`config.mk`:
```
export PLATFORM = asap7
export DESIGN_NAME = pwm_ramp_ctrl
export DESIGN_NICKNAME = d
export VERILOG_FILES = /design/src/rtl/pwm_ctrl_pkg.sv /design/src/rtl/ramp_tick_gen.sv /design/src/rtl/pwm_ramp_ctrl.sv
export SDC_FILE = /design/constraint.sdc
export NUM_CORES = 1
export LEC_CHECK = 0
export ABC_AREA = 1
export BUFFER_PORTS_ARGS = -buffer_cell BUFx2_ASAP7_75t_R
export CAP_MARGIN = 10
export CORE_ASPECT_RATIO = 0.5
export CORE_MARGIN = 1
export CORE_UTILIZATION = 50
export CORNER = TC
export CTS_BUF_LIST = BUFx8_ASAP7_75t_R
export DETAILED_ROUTE_END_ITERATION = 8
export PLACE_DENSITY = 0.72
export SETUP_SLACK_MARGIN = 50.0
export SKIP_CTS_REPAIR_TIMING = 1
export SYNTH_ARGS = -nofsm -noshare
export SYNTH_HDL_FRONTEND = slang
export SYNTH_SLANG_ARGS = --single-unit
```
`constraint.sdc`:
```
# times in ps, capacitances in fF
create_clock -name clk -period 443 [get_ports clk]
set_input_delay 22.15 -clock clk [delete_from_list [all_inputs] [get_ports clk]]
set_output_delay 22.15 -clock clk [all_outputs]
set_load 3 [all_outputs]
```
`src/rtl/pwm_ctrl_pkg.sv`:
```
// -----------------------------------------------------------------------------
// pwm_ctrl_pkg
// Shared definitions for the PWM ramp controller:
//   - state_t : ramp controller states (OFF, RAMP, HOLD, STOP)
//   - SPEED_W : width of the applied speed level
//   - TICK_W  : width of the ramp-step tick counter
// -----------------------------------------------------------------------------
package pwm_ctrl_pkg;

    localparam int SPEED_W = 3;
    localparam int TICK_W  = 16;

    typedef enum logic [1:0] {
        OFF  = 2'd0,
        RAMP = 2'd1,
        HOLD = 2'd2,
        STOP = 2'd3
    } state_t;

    // One level toward goal; returns cur unchanged when already there.
    function automatic logic [SPEED_W-1:0] step_toward(
        input logic [SPEED_W-1:0] cur,
        input logic [SPEED_W-1:0] goal
    );
        logic [SPEED_W-1:0] res;
        res = cur;
        if (goal > cur) begin
            res = cur + 1'b1;
        end else if (goal < cur) begin
            res = cur - 1'b1;
        end
        return res;
    endfunction

endpackage

```
`src/rtl/ramp_tick_gen.sv`:
```
// -----------------------------------------------------------------------------
// ramp_tick_gen
// Ramp-step timebase. Counts 0..TICK_DIV-1 while run is high and fires tick
// in the cycle the count equals TICK_DIV-1, then wraps to 0.
// Ports:
//   clk   in  clock
//   rst_n in  asynchronous active-low reset
//   run   in  count enable (controller is in RAMP or STOP)
//   clear in  synchronous clear of the count (has priority over run)
//   tick  out ramp-step strobe, one cycle wide
// -----------------------------------------------------------------------------
module ramp_tick_gen
    import pwm_ctrl_pkg::*;
#(
    parameter int TICK_DIV = 1000
) (
    input  logic clk,
    input  logic rst_n,
    input  logic run,
    input  logic clear,
    output logic tick
);

    localparam logic [TICK_W-1:0] LAST = TICK_W'(TICK_DIV - 1);

    logic [TICK_W-1:0] cnt;

    always_ff @(posedge clk or negedge rst_n) begin
        if (!rst_n) begin
            cnt <= '0;
        end else if (clear) begin
            cnt <= '0;
        end else if (run) begin
            cnt <= (cnt == LAST) ? '0 : cnt + 1'b1;
        end
    end

    assign tick = run && (cnt == LAST);

endmodule

```
`src/rtl/pwm_ramp_ctrl.sv`:
```
// -----------------------------------------------------------------------------
// pwm_ramp_ctrl
// Soft-start / soft-stop controller for a PWM datapath. The applied speed
// level moves one step per ramp tick toward the requested target, and ramps
// down to zero before the PWM is disabled.
// Ports:
//   clk       in  clock
//   rst_n     in  asynchronous active-low reset
//   en_req    in  1 = run toward target, 0 = ramp down and stop
//   target    in  requested speed level 0..7
//   pwm_en    out PWM datapath enable (high in RAMP, HOLD, STOP)
//   speed     out applied speed level (registered)
//   busy      out ramp step pending (RAMP or STOP)
//   at_target out steady at the requested level (HOLD)
// -----------------------------------------------------------------------------
module pwm_ramp_ctrl
    import pwm_ctrl_pkg::*;
#(
    parameter int TICK_DIV = 1000
) (
    input  logic               clk,
    input  logic               rst_n,
    input  logic               en_req,
    input  logic [SPEED_W-1:0] target,
    output logic               pwm_en,
    output logic [SPEED_W-1:0] speed,
    output logic               busy,
    output logic               at_target
);

    generate
        if (TICK_DIV < 2 || TICK_DIV > 65535) begin : g_bad_div
            $error("pwm_ramp_ctrl: TICK_DIV out of range 2..65535");
        end
    endgenerate

    state_t             state;
    state_t             state_nxt;
    logic [SPEED_W-1:0] cur;
    logic [SPEED_W-1:0] cur_nxt;
    logic               tick;
    logic               tick_run;
    logic               tick_clear;

    // Counter runs only while a step is pending. Holding it cleared in OFF
    // and HOLD means every entry into RAMP/STOP from those states starts at 0,
    // while RAMP<->STOP hand-overs keep the phase of the current step.
    assign tick_run   = (state == RAMP) || (state == STOP);
    assign tick_clear = (state == OFF)  || (state == HOLD);

    ramp_tick_gen #(
        .TICK_DIV (TICK_DIV)
    ) u_tick (
        .clk   (clk),
        .rst_n (rst_n),
        .run   (tick_run),
        .clear (tick_clear),
        .tick  (tick)
    );

    always_ff @(posedge clk or negedge rst_n) begin
        if (!rst_n) begin
            state <= OFF;
            cur   <= '0;
        end else begin
            state <= state_nxt;
            cur   <= cur_nxt;
        end
    end

    // The step for this cycle is computed first; transitions are then
    // decided on the stepped level so a tick and a request change in the
    // same cycle resolve consistently.
    always_comb begin
        state_nxt = state;
        cur_nxt   = cur;
        case (state)
            OFF: begin
                cur_nxt = '0;
                if (en_req) begin
                    state_nxt = (target != '0) ? RAMP : HOLD;
                end
            end
            RAMP: begin
                if (tick) begin
                    cur_nxt = step_toward(cur, target);
                end
                if (!en_req) begin
                    // Already at zero: nothing left to ramp down.
                    state_nxt = (cur_nxt == '0) ? OFF : STOP;
                end else if (tick && (cur_nxt == target)) begin
                    state_nxt = HOLD;
                end
            end
            HOLD: begin
                if (!en_req) begin
                    state_nxt = (cur == '0) ? OFF : STOP;
                end else if (target != cur) begin
                    state_nxt = RAMP;
                end
            end
            STOP: begin
                if (tick && (cur != '0)) begin
                    cur_nxt = cur - 1'b1;
                end
                if (en_req) begin
                    state_nxt = RAMP;
                end else if (cur_nxt == '0) begin
                    state_nxt = OFF;
                end
            end
            default: begin
                state_nxt = OFF;
                cur_nxt   = '0;
            end
        endcase
    end

    // Outputs decode registered state only; no input reaches an output
    // without passing a flop.
    assign speed     = cur;
    assign pwm_en    = (state != OFF);
    assign busy      = (state == RAMP) || (state == STOP);
    assign at_target = (state == HOLD);

endmodule

```
`asap7_excerpts/config.mk`:
```
# Excerpt of asap7/config.mk
# A value set with ?= is a default, which the design's own settings replace.
export DONT_USE_CELLS          = *x1p*_ASAP7* *xp*_ASAP7*
export DONT_USE_CELLS          += SDF* ICG*
export MIN_ROUTING_LAYER       ?= M2
export MIN_CLK_ROUTING_LAYER   ?= M4
export MAX_ROUTING_LAYER       ?= M7
```
`asap7_excerpts/tech.lef`:
```
# Excerpt of asap7/lef/asap7_tech_1x_201209.lef
LAYER M2
  TYPE ROUTING ;
  DIRECTION HORIZONTAL ;
  WIDTH 0.018 ;
  PITCH 0.045 0.036 ;
END M2
LAYER M3
  TYPE ROUTING ;
  DIRECTION VERTICAL ;
  PITCH 0.036 ;
  WIDTH 0.018 ;
END M3
LAYER M4
  TYPE ROUTING ;
  DIRECTION HORIZONTAL ;
  PITCH 0.048 ;
  WIDTH 0.024 ;
END M4
LAYER M5
  TYPE ROUTING ;
  DIRECTION VERTICAL ;
  PITCH 0.048 ;
  WIDTH 0.024 ;
END M5
LAYER M6
  TYPE ROUTING ;
  DIRECTION HORIZONTAL ;
  PITCH 0.064 ;
  WIDTH 0.032 ;
END M6
LAYER M7
  TYPE ROUTING ;
  DIRECTION VERTICAL ;
  PITCH 0.064 ;
  WIDTH 0.032 ;
  TYPE ROUTING ;
  DIRECTION VERTICAL ;
END M7
# Excerpt of asap7/lef/asap7sc7p5t_28_R_1x_220121a.lef
SITE asap7sc7p5t
  CLASS CORE ;
  SIZE 0.054 BY 0.270 ;
END asap7sc7p5t
```
`asap7_excerpts/setRC.tcl`:
```
# Excerpt of asap7/setRC.tcl
# Resistance in kohm and capacitance in fF, per um of wire. Final timing uses extracted values instead.
set_layer_rc -layer M2 -resistance 4.62311E-02 -capacitance 1.84542E-01
set_layer_rc -layer M3 -resistance 3.63251E-02 -capacitance 1.53955E-01
set_layer_rc -layer M4 -resistance 2.03083E-02 -capacitance 1.89434E-01
set_layer_rc -layer M5 -resistance 1.93005E-02 -capacitance 1.71593E-01
set_layer_rc -layer M6 -resistance 1.18619E-02 -capacitance 1.76146E-01
set_layer_rc -layer M7 -resistance 1.25311E-02 -capacitance 1.47030E-01
set_wire_rc -signal -resistance 3.23151E-02 -capacitance 1.73323E-01
set_wire_rc -clock -resistance 5.13971E-02 -capacitance 1.44549E-01
```
`asap7_excerpts/cells.lib`:
```
/* Parts of the Liberty data used for synthesis and timing (excerpt, values as in the source).
   Cells: for some kinds of gate, the type with the most instances after synthesis of run 1. Some
   cells of the worst setup path after layout of run 1 are included. Delay tables are given for some
   arcs of that path, cut to the rows and columns near its slews and loads. Where several tables fit
   an arc's edges, the slowest sets its delay; tables that set no delay on this path are left out.
   All files have the units and conditions of the first. Other cells, attributes and tables are
   omitted. */
/* asap7/lib/NLDM/asap7sc7p5t_AO_RVT_TT_nldm_211120.lib.gz */
library (asap7sc7p5t_AO_RVT_TT_nldm_211120) {
  delay_model : table_lookup;
  capacitive_load_unit (1,ff);
  leakage_power_unit : "1pW";
  time_unit : "1ps";
  voltage_unit : "1V";
  nom_temperature : 25;
  nom_voltage : 0.7;
  operating_conditions (PVT_0P7V_25C) {
    process : 1;
    temperature : 25;
    voltage : 0.7;
  }
  lu_table_template (delay_template_7x7_x1) {
    variable_1 : input_net_transition;
    variable_2 : total_output_net_capacitance;
  }
  cell (AOI21x1_ASAP7_75t_R) {
    area : 0.11664;
    pin (Y) {
      direction : output;
      function : "(!A1 * !B) + (!A2 * !B)";
      max_capacitance : 23.04;
      timing () {
        related_pin : "A2";
        timing_sense : negative_unate;
        timing_type : combinational;
        cell_rise (delay_template_7x7_x1) {
          index_1 ("10, 20, 40");
          index_2 ("1.44, 2.88, 5.76, 11.52");
          values ( \
            "14.4887, 20.0967, 31.2791, 53.5571", \
            "17.1697, 22.8172, 33.9947, 56.2696", \
            "21.3561, 27.8388, 39.3208, 61.6117" \
          );
        }
      }
    }
    pin (A1) {
      direction : input;
      capacitance : 1.11252;
    }
    pin (A2) {
      direction : input;
      capacitance : 0.963289;
    }
    pin (B) {
      direction : input;
      capacitance : 1.13437;
    }
  }
}
/* asap7/lib/NLDM/asap7sc7p5t_INVBUF_RVT_TT_nldm_220122.lib.gz */
library (asap7sc7p5t_INVBUF_RVT_TT_nldm_211120) {
  lu_table_template (delay_template_7x7_x1) {
    variable_1 : input_net_transition;
    variable_2 : total_output_net_capacitance;
  }
  cell (INVx1_ASAP7_75t_R) {
    area : 0.04374;
    leakage_power () {
      value : 51.1588;
    }
    pin (Y) {
      direction : output;
      function : "!A";
      max_capacitance : 46.08;
    }
    pin (A) {
      direction : input;
      capacitance : 0.619928;
    }
  }
  cell (INVx2_ASAP7_75t_R) {
    area : 0.05832;
    pin (Y) {
      direction : output;
      function : "!A";
      max_capacitance : 92.16;
      timing () {
        related_pin : "A";
        timing_sense : negative_unate;
        timing_type : combinational;
        cell_rise (delay_template_7x7_x1) {
          index_1 ("10, 20");
          index_2 ("1.44, 2.88, 5.76");
          values ( \
            "8.27935, 11.1874, 16.9408", \
            "11.0707, 14.8192, 20.7805" \
          );
        }
      }
    }
    pin (A) {
      direction : input;
      capacitance : 1.19281;
    }
  }
}
/* asap7/lib/NLDM/asap7sc7p5t_OA_RVT_TT_nldm_211120.lib.gz */
library (asap7sc7p5t_OA_RVT_TT_nldm_211120) {
  lu_table_template (delay_template_7x7_x1) {
    variable_1 : input_net_transition;
    variable_2 : total_output_net_capacitance;
  }
  cell (OAI21x1_ASAP7_75t_R) {
    area : 0.11664;
    pin (Y) {
      direction : output;
      function : "(!A1 * !A2) + (!B)";
      max_capacitance : 46.08;
      timing () {
        related_pin : "A2";
        timing_sense : negative_unate;
        timing_type : combinational;
        cell_rise (delay_template_7x7_x1) {
          index_1 ("10, 20");
          index_2 ("0.72, 1.44, 2.88, 5.76");
          values ( \
            "11.6909, 14.5349, 20.1832, 31.3675", \
            "14.1583, 17.2087, 22.8561, 34.0502" \
          );
        }
      }
    }
    pin (A1) {
      direction : input;
      capacitance : 1.1124;
    }
    pin (A2) {
      direction : input;
      capacitance : 0.952497;
    }
    pin (B) {
      direction : input;
      capacitance : 1.25069;
    }
  }
}
/* asap7/lib/NLDM/asap7sc7p5t_SEQ_RVT_TT_nldm_220123.lib */
library (asap7sc7p5t_SEQ_RVT_TT_nldm_220123) {
  lu_table_template (delay_template_7x7) {
    variable_1 : input_net_transition;
    variable_2 : total_output_net_capacitance;
  }
  cell (DFFASRHQNx1_ASAP7_75t_R) {
    area : 0.37908;
    leakage_power () {
      value : 288.555;
    }
    pin (QN) {
      direction : output;
      function : "IQN";
      max_capacitance : 46.08;
      timing () {
        related_pin : "CLK";
        timing_sense : non_unate;
        timing_type : rising_edge;
        cell_fall (delay_template_7x7) {
          index_1 ("10, 20");
          index_2 ("2.88, 5.76, 11.52");
          values ( \
            "68.9454, 82.3745, 103.994", \
            "72.3062, 85.7377, 107.359" \
          );
        }
      }
    }
    pin (CLK) {
      direction : input;
      capacitance : 0.462899;
    }
    pin (D) {
      direction : input;
      capacitance : 0.561679;
    }
    pin (RESETN) {
      direction : input;
      capacitance : 0.73979;
    }
    pin (SETN) {
      direction : input;
      capacitance : 1.07945;
    }
    ff (IQN,IQNN) {
      clear : "!SETN";
      clocked_on : "CLK";
      next_state : "!D";
      preset : "!RESETN";
    }
  }
}
/* asap7/lib/NLDM/asap7sc7p5t_SIMPLE_RVT_TT_nldm_211120.lib.gz */
library (asap7sc7p5t_SIMPLE_RVT_TT_nldm_211120) {
  lu_table_template (delay_template_7x7_x1) {
    variable_1 : input_net_transition;
    variable_2 : total_output_net_capacitance;
  }
  cell (NAND2x1_ASAP7_75t_R) {
    area : 0.08748;
    leakage_power () {
      value : 91.2355;
    }
    pin (Y) {
      direction : output;
      function : "(!A) + (!B)";
      max_capacitance : 46.08;
    }
    pin (A) {
      direction : input;
      capacitance : 0.990183;
    }
    pin (B) {
      direction : input;
      capacitance : 0.990331;
    }
  }
  cell (NAND2x2_ASAP7_75t_R) {
    area : 0.1458;
    pin (Y) {
      direction : output;
      function : "(!A) + (!B)";
      max_capacitance : 92.16;
      timing () {
        related_pin : "A";
        timing_sense : negative_unate;
        timing_type : combinational;
        cell_rise (delay_template_7x7_x1) {
          index_1 ("20, 40");
          index_2 ("1.44, 2.88, 5.76");
          values ( \
            "15.6461, 18.69, 24.5359", \
            "21.1904, 25.2834, 32.0861" \
          );
        }
      }
    }
    pin (A) {
      direction : input;
      capacitance : 1.92205;
    }
    pin (B) {
      direction : input;
      capacitance : 2.03952;
    }
  }
  cell (NOR2x1_ASAP7_75t_R) {
    area : 0.08748;
    leakage_power () {
      value : 82.0628;
    }
    pin (Y) {
      direction : output;
      function : "(!A * !B)";
      max_capacitance : 46.08;
      timing () {
        related_pin : "B";
        timing_sense : negative_unate;
        timing_type : combinational;
        cell_rise (delay_template_7x7_x1) {
          index_1 ("40, 80, 160");
          index_2 ("0.72, 1.44");
          values ( \
            "15.6756, 20.4139", \
            "19.9003, 26.358", \
            "25.2662, 33.8815" \
          );
        }
      }
    }
    pin (A) {
      direction : input;
      capacitance : 1.00136;
    }
    pin (B) {
      direction : input;
      capacitance : 1.01718;
    }
  }
  cell (XOR2x1_ASAP7_75t_R) {
    area : 0.17496;
    pin (Y) {
      direction : output;
      function : "(A * !B) + (!A * B)";
      max_capacitance : 46.08;
      timing () {
        related_pin : "B";
        timing_sense : positive_unate;
        timing_type : combinational;
        when : "!A";
        cell_fall (delay_template_7x7_x1) {
          index_1 ("40, 80");
          index_2 ("1.44, 2.88");
          values ( \
            "34.7046, 37.9781", \
            "43.5247, 47.0368" \
          );
        }
      }
    }
    pin (A) {
      direction : input;
      capacitance : 1.519;
    }
    pin (B) {
      direction : input;
      capacitance : 1.52258;
    }
  }
}
```
* Cells and area after synthesis of run 1, for the excerpt's cell types
Cells by type:
- NOR2x1 | count 32, area 2.799 µm²
- INVx1 | count 32, area 1.400 µm²
- NAND2x1 | count 28, area 2.449 µm²
- DFFASRHQNx1 | count 21, area 7.961 µm²
- OAI21x1 | count 15, area 1.750 µm²
- AOI21x1 | count 7, area 0.816 µm²
- NAND2x2 | count 5, area 0.729 µm²
- XOR2x1 | count 4, area 0.700 µm²
- INVx2 | count 3, area 0.175 µm²
- other types (20) | count 75, area 8.281 µm²
- total | count 222, area 27.060 µm²

* Worst setup path after layout of run 1, arc by arc
With extracted wires. A load is pins plus wire; the timer also models wire resistance, so a delay can differ from the table's value at that load.
Launch: path type register to register, clock arrival at the launching flip-flop 44.5 ps
Arcs:
- DFFASRHQNx1 | timing arc CLK->QN, edge in and out rise->fall, wire delay to the input 0.0 ps, input transition 15.7 ps, load 7.48 fF, arc delay 90.3 ps, arrival at the output 134.8 ps
- XOR2x1 | timing arc B->Y, edge in and out fall->fall, wire delay to the input 0.9 ps, input transition 70.3 ps, load 2.49 fF, arc delay 43.8 ps, arrival at the output 179.6 ps
- NAND2x2 | timing arc A->Y, edge in and out fall->rise, wire delay to the input 0.2 ps, input transition 35.9 ps, load 5.46 fF, arc delay 29.7 ps, arrival at the output 209.4 ps
- OAI21x1 | timing arc A2->Y, edge in and out rise->fall, wire delay to the input 0.5 ps, input transition 35.4 ps, load 5.96 fF, arc delay 30.1 ps, arrival at the output 240.1 ps
- NOR2x1 | timing arc B->Y, edge in and out fall->rise, wire delay to the input 0.3 ps, input transition 45.4 ps, load 1.11 fF, arc delay 18.9 ps, arrival at the output 259.3 ps
- NOR2x1 | timing arc A->Y, edge in and out rise->fall, wire delay to the input 0.1 ps, input transition 22.9 ps, load 1.01 fF, arc delay 15.5 ps, arrival at the output 274.9 ps
- AOI21x1 | timing arc A2->Y, edge in and out fall->rise, wire delay to the input 0.1 ps, input transition 19.5 ps, load 4.41 fF, arc delay 28.5 ps, arrival at the output 303.4 ps
- NOR2x2 | timing arc B->Y, edge in and out rise->fall, wire delay to the input 0.3 ps, input transition 49.2 ps, load 2.29 fF, arc delay 19.3 ps, arrival at the output 323.0 ps
- INVx2 | timing arc A->Y, edge in and out fall->rise, wire delay to the input 0.1 ps, input transition 19.9 ps, load 1.07 fF, arc delay 10.1 ps, arrival at the output 333.2 ps
- NAND2x1 | timing arc A->Y, edge in and out rise->fall, wire delay to the input 0.1 ps, input transition 10.4 ps, load 1.12 fF, arc delay 10.0 ps, arrival at the output 343.3 ps
- OAI21x1 | timing arc A2->Y, edge in and out fall->rise, wire delay to the input 0.1 ps, input transition 13.5 ps, load 2.81 fF, arc delay 20.8 ps, arrival at the output 364.2 ps
- NAND3x1 | timing arc A->Y, edge in and out rise->fall, wire delay to the input 0.1 ps, input transition 32.5 ps, load 2.14 fF, arc delay 18.1 ps, arrival at the output 382.4 ps
- NAND2x2 | timing arc B->Y, edge in and out fall->rise, wire delay to the input 0.2 ps, input transition 23.6 ps, load 0.87 fF, arc delay 12.8 ps, arrival at the output 395.4 ps
At the end point: data arrival time 395.5 ps, required time 472.1 ps, path slack 76.6 ps

==> results of run 1 <==
[cells by family (layout without fill, tap and decap cells)]
logic type,count (synthesis),after routing,synth area share (%)
AO/OA/AOI/OAI,39,39,16.1
XOR/XNOR,9,9,5.55
buffers and inverters,44,55,9.16
flip-flops,21,21,29.4
other,1,21,0.162
AND/OR/NAND/NOR,108,108,39.6
[registers in the layout (all words and copies together), names as in the netlist]
register	count
u_tick.cnt	16
state	2
speed	3
[per-stage QoR]
step	power (mW)	utilization [%]
3_5_place_dp	0.131	58.0
4_1_cts	0.173	59.1
2_1_floorplan	0.117	-
5_1_grt	0.179	59.3
6_report	0.172	59.3
3_3_place_gp	0.130	58.0
[cell usage in the layout, fill, tap and decap left out, types with 9 or more instances in the layout]
cell,instances
OAI21x1,15
AND2x2,9
INVx1,33
BUFx2,12
NOR2x1,32
TIEHIx1,21
DFFASRHQNx1,21
NAND3x1,10
NAND2x1,28
AND3x1,16
[critical path: cells and delay by family (launching register included)]
kind / cells / cell delay [ps]
AND/OR/NAND/NOR: 7 / 124
flip-flops: 1 / 90
AO/OA/AOI/OAI: 3 / 79
XOR/XNOR: 1 / 44
buffers and inverters: 1 / 10
[synthesized netlist by cell type (4+ instances only)]
cell type | n | area share [%]
INVx1 | 32 | 5.2
NOR2x1 | 32 | 10
NAND2x1 | 28 | 9.1
DFFASRHQNx1 | 21 | 29
AND3x1 | 16 | 5.2
OAI21x1 | 15 | 6.5
NAND3x1 | 10 | 5.9
AND2x2 | 9 | 2.9
AOI21x1 | 7 | 3.0
OA21x2 | 7 | 2.6
AO21x1 | 6 | 1.9
NAND2x2 | 5 | 2.7
XOR2x1 | 4 | 2.6
[worst max-delay path by stage]
| stage | from | end | slack, ps | depth (start not counted) |
|---|---|---|---|---|
| detailed placement | speed[2] | state[0] | 74 | 12 |
| global route | speed[1] | state[0] | 61 | 12 |
| global placement | speed[2] | state[0] | 85 | 12 |
| CTS | speed[2] | state[0] | 76 | 12 |
| floorplan | u_tick.cnt[0] | state[0] | 114 | 12 |
| finish | speed[2] | state[0] | 77 | 12 |
[cell type report]
class	count	area (um2)	area share (%)
Tap cell	36	1.05	3.52
Tie cell	21	0.919	3.08
Sequential cell	21	7.96	26.7
Clock inverter	1	0.0437	0.146
Clock buffer	3	0.525	1.76
Inverter	37	1.74	5.81
Multi-Input combinational cell	156	16.6	55.5
Timing Repair Buffer	14	1.05	3.52
[power by group]
part	switching, mW	internal [mW]	total [mW]
Clock	0.0179	0.0235	0.0415
Combinational	0.0516	0.0289	0.0805
Sequential	0.00671	0.0430	0.0497
[layer usage]
metal	vias up	share of wire (%)
M7	-	0
M6	0	0
M5	0	2.1
M4	10	7.6
M3	81	48
M2	1017	42
M1	738	-
==> impl_metrics.csv, run 1 <==
group,metric,value,unit
die,initial_core_util,53.7,%
cts,clkTransAtPathRegs,16,ps
setup_path,r2r_start,"speed[2]",
setup_path,path_class,"reg2reg",
setup_path,start_kind,"flip-flop",
cts,clock_latency,46,ps
placed_design,dp.cells,284,
setup_path,worstPathRequired,472,ps
placed_design,place_ws,73.6,ps
min_path,hp-class,"in2async",
detailed_routing,vias_per_cell,6.39,
cts,cts_buffers,3,
synthesis,ys_warn_count,1,
power,cellPowerDensity,5750,mW/mm2
setup_path,rrSetupSlack,77,ps
setup_path,max_stage_delay,90,ps
detailed_routing,ant_nets,0,
placed_design,dp_hpwl,363,um
detailed_routing,wl_per_cell,1.49,um
placed_design,place.gp.congestion,0.559,
detailed_routing,wirelength,432,um
finish,fin_nets,260,
global_routing,grt_usage,6.57,%
sta,tightest_slew,92.7,ps
setup_path,end_kind,"flip-flop",
setup_path,worstPathMaxFanout,6,
finish,syn2layout_area_growth,10.3,%
sta,setup_violations,0,
die,ioPinCount,12,
sta,tns,0,ps
finish,stdcell_area,29.9,um2
placed_design,place_area,29.2,um2
sta,final.period_utilization,82.7,%
finish,antennaDiodeCount,0,
synthesis,synth_cell_type_count,29,
detailed_routing,firstDrtPassIters,4,
placed_design,port_buffers,11,
global_routing,grt_pass1_vias,1656,
global_routing,top_usage_layer,"M2",
finish,n_fill_cell,271,
synthesis,ys.flop_type,"DFFASRHQNx1",
global_routing,grt.m2_usage,16.0,%
setup_path,path_cells,"XOR2x1 -> NAND2x2 -> OAI21x1 -> NOR2x1 -> NOR2x1 -> AOI21x1 -> NOR2x2 -> INVx2 -> NAND2x1 -> OAI21x1 -> NAND3x1 -> NAND2x2",
die,die_area,89.3,um2
synthesis,ys_ff_latch,21,
finish,final_cells,289,
sta,hold_viol,0,
synthesis,synth.avg_cell_area,0.122,um2
global_routing,use_m3,12.8,%
detailed_routing,vias,1846,
sta,fmax,2730,MHz
die,die_y,7.20,um
flow_run,maxCapViolations,0,
global_routing,grt_pass1_wl,756,um
die,rows,18,
global_routing,grt_max_degree,22,
detailed_routing,wl_m4,33,um
cts,clk_path_buf_depth,2,
sta,fin_ws,76.6,ps
power,peakVddDrop,2250,uV
power,p_leak,21.7,nW
global_routing,gr-total-overflow,0,
synthesis,syn_inst,222,
cts,h-tree-depth,1,
sta,whs,3.64,ps
cts,cts_tree,"built",
sta,post-route-min-period,366,ps
cts,clock-root-buffer,"BUFx8",
detailed_routing,m2_length,182,um
sta,maxSlewViolCount,0,
detailed_routing,m3_length,207,um
detailed_routing,drc,0,
synthesis,syn_area,27.1,um2
run_status,status,"finished clean",
setup_path,cp.arrival,395,ps
sta,relSlewSlack,71.0,%
setup_path,rr_worst_depth,12,
setup_path,cp_slowest_cell,"DFFASRHQNx1",
cts,cts_sinks,21,
die,core,50.4,um2
synthesis,yosysSeqAreaShare,29.4,%
detailed_routing,drtIter0Drc,24,
sta,rsz0062_at_grt,"no",
die,fp.dieW,12.4,um
setup_path,r2r_end,"state[0]",
synthesis,ys_async_sr_fraction,100,%
sta,finalClockSkew,2.52,ps
finish,drive_gt1_share,19.8,%
global_routing,m4_usage,1.99,%
No activity file was read; power rests on OpenSTA's default activity.
==> run 2, diff against run 1 <==
- ABC_AREA: 1 -> 0
- clock period: 443 -> 370 ps (I/O delays scaled with it)
==> run 2 against run 1 <==
  * The flow now finishes with violations (negative hold slack)
  * Sequential power rose by 24%
  * Die area fell by 15%
  * Area after synthesis fell by 19%
  * Wire length fell by 1.2%
  * Cell area fell by 5.9%
  * Critical path type unchanged
  * Highest routed layer unchanged
==> impl_metrics.csv, run 2 <==
group,metric,value,unit
run_status,status,"finished with violations",
run_status,violations,"negative hold slack",
setup_path,path_class,"reg2reg",
global_routing,grt_pass1_wl,682,um
synthesis,yosysMostFrequentCell,"DFFASRHQNx1",
detailed_routing,firstDrtPassIters,4,
finish,antennaDiodeCount,0,
sta,tightest_slew,108,ps
power,p_leak,25.0,nW
cts,h-tree-depth,1,
cts,clock-root-buffer,"BUFx8",
synthesis,synth_commonest_cells,"21 x DFFASRHQNx1, 18 x NAND2x1, 13 x AND3x1, 13 x OR3x1, 12 x AND2x2",
finish,final_cells,257,
synthesis,syn_area,22.0,um2
die,ioPinCount,12,
cts,cts_tree,"built",
sta,relSlewSlack,66.3,%
finish,drive_gt1_share,41.3,%
power,cellPowerDensity,7720,mW/mm2
die,die_area,76.2,um2
finish,mostFrequentLayoutCells,"31 x BUFx3, 21 x DFFASRHQNx1, 21 x TIEHIx1, 17 x NAND2x1",
setup_path,worstPathRequired,398,ps
finish,layout_commonest_cell,"BUFx3",
cts,clk_path_buf_depth,2,
cts,cts_sinks,21,
detailed_routing,drc,0,
detailed_routing,wl_per_cell,1.66,um
detailed_routing,vias,1682,
sta,post-route-min-period,359,ps
detailed_routing,drtIter0Drc,24,
synthesis,ys_ff_latch,21,
synthesis,ys_warn_count,1,
power,power.switching,0.0891,mW
sta,rsz0062_at_grt,"yes",
sta,tns,0,ps
detailed_routing,wirelength,427,um
synthesis,ys.flop_type,"DFFASRHQNx1",
global_routing,gr-total-overflow,0,
synthesis,synth_area_leaders,"DFFASRHQNx1 36%, NAND2x1 7.1%, AND3x1 5.2%",
global_routing,grt_usage,7.01,%
power,clkPwrFrac,23.3,%
global_routing,grt.m2_usage,15.4,%
power,p_seq_share,28.3,%
sta,whs,-0.402,ps
placed_design,place_area,25.8,um2
placed_design,dp.cells,238,
finish,n_fill_cell,229,
finish,fin_nets,230,
detailed_routing,vias_per_cell,6.54,
flow_run,maxCapViolations,0,
power,p_int,0.128,mW
placed_design,dp_hpwl,303,um
setup_path,worstPathMaxFanout,4,
power,fin_total_pwr,0.217,mW
synthesis,synth.avg_cell_area,0.136,um2
power,p_comb_share,48.4,%
global_routing,use_m3,15.4,%
placed_design,port_buffers,11,
die,initial_core_util,51.4,%
die,core,42.9,um2
setup_path,cp.arrival,387,ps
sta,fmax,2790,MHz
detailed_routing,ant_nets,0,
finish,syn2layout_area_growth,27.6,%
cts,clock_latency,45,ps
synthesis,syn_inst,162,
global_routing,grt_max_degree,22,
power,peakVddDrop,2180,uV
sta,finalClockSkew,1.82,ps
cts,cts_buffers,3,
synthesis,yosys.area.top_type_share,36.1,%
sta,hold_viol,2,
synthesis,yosys.area.top_type,"DFFASRHQNx1",
synthesis,yosysSeqAreaShare,36.1,%
finish,largest_register_ffs,16,
finish,largest_register,"u_tick.cnt",
die,rows,17,
sta,maxSlewViolCount,0,
die,die_y,6.69,um
synthesis,ys_async_sr_fraction,100,%
sta,final.period_utilization,97.0,%
min_path,hp-class,"in2async",
global_routing,grt_pass1_vias,1533,
global_routing,m4_usage,1.68,%
sta,setup_violations,0,
cts,clkTransAtPathRegs,16,ps
setup_path,end_kind,"flip-flop",
power,switching_share,41.1,%
finish,stdcell_area,28.1,um2
global_routing,top_usage_layer,"M3",
setup_path,start_kind,"flip-flop",
synthesis,synth_cell_type_count,30,
placed_design,place.gp.congestion,0.516,
die,fp.dieW,11.4,um
-- run 2: changes by cell type after synthesis, sizes merged, moves of 3 or more --
cell / change
AND2: +3
AND4: +6
AOI21: -5
AOI211: +3
INV: -27
NAND2: -15
NAND3: -10
NOR2: -27
OA21: -5
OAI21: -6
OR2: +6
OR3: +10
-- run 2: final cells by class --
type	count	area (um2)	share of cell area, %
multi-input cells	122	13.3	47.4
flip-flops and latches	21	7.96	28.3
repair buffers	45	3.88	13.8
well taps	34	0.991	3.53
tie cells	21	0.919	3.27
clock buffers	3	0.525	1.87
inverters	10	0.467	1.66
clock inverters	1	0.0583	0.207
-- run 2: layer usage --
layer,wire length (um),vias to the layer above
M7,0,-
M6,0,0
M5,9,0
M4,33,12
M3,233,81
M2,151,924
M1,-,665
-- run 2: stage by stage --
stage,util (%),setup slack (ps)
after floorplan,-,-29.6
after global placement,60.1,11.4
after detailed placement,60.1,6.59
after CTS,61.5,3.91
after global routing,65.6,4.84
final,65.6,11.1
-- run 2: kinds of logic (layout without fill, tap and decap cells) --
logic type                Yosys count  in the layout  synth area share [%]
buffers and inverters              18             59                  4.63
DFF                                21             21                  36.1
other                               1             21                 0.199
AOI/OAI and AO/OA                  31             31                  18.3
and+or+nand+nor                    81             81                  33.4
xor gates and xnor gates           10             10                  7.28
-- run 2: final timing paths --
| check | start | endpoint | slack [ps] | cells past startpoint |
|---|---|---|---|---|
| max | u_tick.cnt[0] | u_tick.cnt[14] | 11 | 8 |
| min | rst_n | speed[1] | -0.4 | 2 |
| max reg2reg | u_tick.cnt[0] | u_tick.cnt[14] | 11 | 8 |
| min reg2reg | u_tick.cnt[12] | u_tick.cnt[12] | 72 | 2 |
| max in group asynchronous | rst_n | u_tick.cnt[15] | 347 | 2 |
| min in group clk | en_req | state[0] | 35 | 4 |
-- run 2: power groups by stage --
| stage | Combinational, mW | Sequential, mW | Clock, mW |
|---|---|---|---|
| after floorplan | 0.0798 | 0.0603 | 0 |
| after global placement | 0.0993 | 0.0625 | 0 |
| after detailed placement | 0.0993 | 0.0625 | 0 |
| after CTS | 0.100 | 0.0615 | 0.0514 |
| after global routing | 0.110 | 0.0621 | 0.0538 |
| final | 0.105 | 0.0614 | 0.0505 |
-- run 2: critical path, stage by stage (launching register included) --
cell,delay [ps]
DFFASRHQNx1,63
OR5x1,50
OR3x1,38
OR2x2,28
OR3x1,31
OR3x1,32
OR3x1,42
XOR2x2,38
AND2x2,19
==> run 3, diff against run 2 <==
- clock period: 370 -> 365 ps (I/O delays scaled with it)
==> run 3 against run 2 <==
  * The run now ends clean
  * Largest power group unchanged
  * Maximum frequency shrank 0.47%
  * Die area unchanged
  * Total power decreased by 1.6%
  * Critical endpoint unchanged
  * Count of clock-buffer cells in the layout is the same
  * Critical path depth is the same
  * Via count fell by 2.0%
  * Non-clock buffer count decreased by 7
  * Sequential cell count is the same
  * Wire length down 6.1%
  * Clock skew decreased by 0.22 ps
  * Critical path type unchanged
==> impl_metrics.csv, run 3 (synthesis gave the netlist of run 2 again) <==
group,metric,value,unit
sta,fin_ws,4.46,ps
detailed_routing,ant_nets,0,
finish,mostFrequentLayoutCells,"25 x BUFx3, 21 x DFFASRHQNx1, 21 x TIEHIx1, 16 x NAND2x1",
global_routing,grt_max_degree,22,
finish,final_cells,250,
setup_path,worstPathMaxFanout,4,
die,initial_core_util,51.4,%
detailed_routing,m2_length,155,um
cts,cts_sinks,21,
die,die_y,6.69,um
detailed_routing,vias,1648,
detailed_routing,firstDrtPassIters,2,
die,fp.dieW,11.4,um
cts,cts_buffers,3,
die,ioPinCount,12,
global_routing,gr-total-overflow,0,
setup_path,cp_slowest_cell,"DFFASRHQNx1",
setup_path,path_class,"reg2reg",
placed_design,dp_hpwl,305,um
sta,hold_viol,0,
sta,setup_violations,0,
sta,post-route-min-period,361,ps
finish,largest_register_ffs,16,
placed_design,place_ws,11.6,ps
setup_path,end_kind,"flip-flop",
power,peakVddDrop,2640,uV
sta,final.period_utilization,98.8,%
flow_run,maxCapViolations,0,
power,p_leak,23.3,nW
setup_path,path_cells,"OR5x1 -> OR3x1 -> OR2x2 -> OR3x1 -> OR3x1 -> OR3x1 -> XOR2x2 -> AND2x2",
detailed_routing,wl_m4,33,um
detailed_routing,wl_per_cell,1.60,um
finish,antennaDiodeCount,0,
sta,finalClockSkew,1.60,ps
cts,clock_latency,45,ps
setup_path,cp.arrival,388,ps
finish,fin_util,63.5,%
placed_design,port_buffers,11,
global_routing,grt_usage,6.63,%
die,core,42.9,um2
setup_path,rr_worst_depth,8,
cts,clk_path_buf_depth,2,
sta,tightest_slew,108,ps
power,cellPowerDensity,7840,mW/mm2
setup_path,rrSetupSlack,4,ps
detailed_routing,wirelength,401,um
setup_path,r2r_start,"u_tick.cnt[4]",
setup_path,worstPathRequired,393,ps
setup_path,r2r_end,"u_tick.cnt[14]",
detailed_routing,m3_length,202,um
cts,clock-root-buffer,"BUFx8",
placed_design,dp.cells,238,
finish,fin_nets,223,
cts,h-tree-depth,1,
cts,clkTransAtPathRegs,15,ps
finish,syn2layout_area_growth,23.6,%
detailed_routing,drc,0,
run_status,status,"finished clean",
cts,cts_tree,"built",
finish,layout_commonest_cell,"BUFx3",
placed_design,place.gp.congestion,0.524,
sta,maxSlewViolCount,0,
detailed_routing,drtIter0Drc,22,
global_routing,grt_pass1_wl,645,um
finish,largest_register,"u_tick.cnt",
sta,relSlewSlack,66.2,%
setup_path,start_kind,"flip-flop",
die,rows,17,
global_routing,grt_pass1_vias,1526,
min_path,hp-class,"in2async",
detailed_routing,vias_per_cell,6.59,
die,die_area,76.2,um2
sta,rsz0062_at_grt,"yes",
setup_path,cpMostUsedCell,"OR3x1",
finish,drive_gt1_share,38.0,%
setup_path,max_stage_delay,61,ps
sta,fmax,2770,MHz
## run 3: worst max path at each step
stage                         from              to  slack, ps  cells after the start
finish               u_tick.cnt[4]  u_tick.cnt[14]          4                      8
global route         u_tick.cnt[3]  u_tick.cnt[14]         -3                      8
CTS                  u_tick.cnt[4]  u_tick.cnt[14]          9                      8
detailed placement   u_tick.cnt[4]  u_tick.cnt[14]         12                      8
global placement    u_tick.cnt[15]        state[0]         12                      8
floorplan            u_tick.cnt[1]  u_tick.cnt[14]        -34                      8
## run 3: stage by stage
stage | setup TNS (ps) | power, mW | cell area (um2) | hold WS [ps]
2_1_floorplan | -62.6 | 0.142 | 22.9 | -2.91
3_3_place_gp | 0 | 0.164 | 25.8 | 34.0
3_5_place_dp | 0 | 0.165 | 25.8 | 34.9
4_1_cts | 0 | 0.214 | 26.4 | -14.4
5_1_grt | -3.34 | 0.221 | 27.2 | 2.13
6_report | 0 | 0.213 | 27.2 | 0.210
## run 3: final cells by class
class                           instances  area (um2)
Fill cell                             232        15.7
Multi-Input combinational cell        122        13.1
Sequential cell                        21        7.96
Timing Repair Buffer                   38        3.21
Tap cell                               34       0.991
Tie cell                               21       0.919
Clock buffer                            3       0.525
Inverter                               10       0.452
Clock inverter                          1      0.0437
## run 3: power by group
part | internal, mW | total (mW) | switching [mW]
logic | 0.0444 | 0.102 | 0.0576
registers | 0.0526 | 0.0622 | 0.00955
clock network | 0.0285 | 0.0491 | 0.0206
## run 3: metal layers
layer  GRT usage (%)  vias to the layer above  part of all wire (%)
M7                 0                        -                     0
M5              1.48                        0                   2.5
M6                 0                        0                     0
M1                 -                      651                     -
M4              2.01                       10                   8.2
M2              14.6                      904                    39
M3              14.2                       83                    50
## run 3: critical path, delay by kind of cell, from the launching register on
family | cells | cell delay, ps
flops | 1 | 61
simple gates | 7 | 244
xor+xnor | 1 | 38
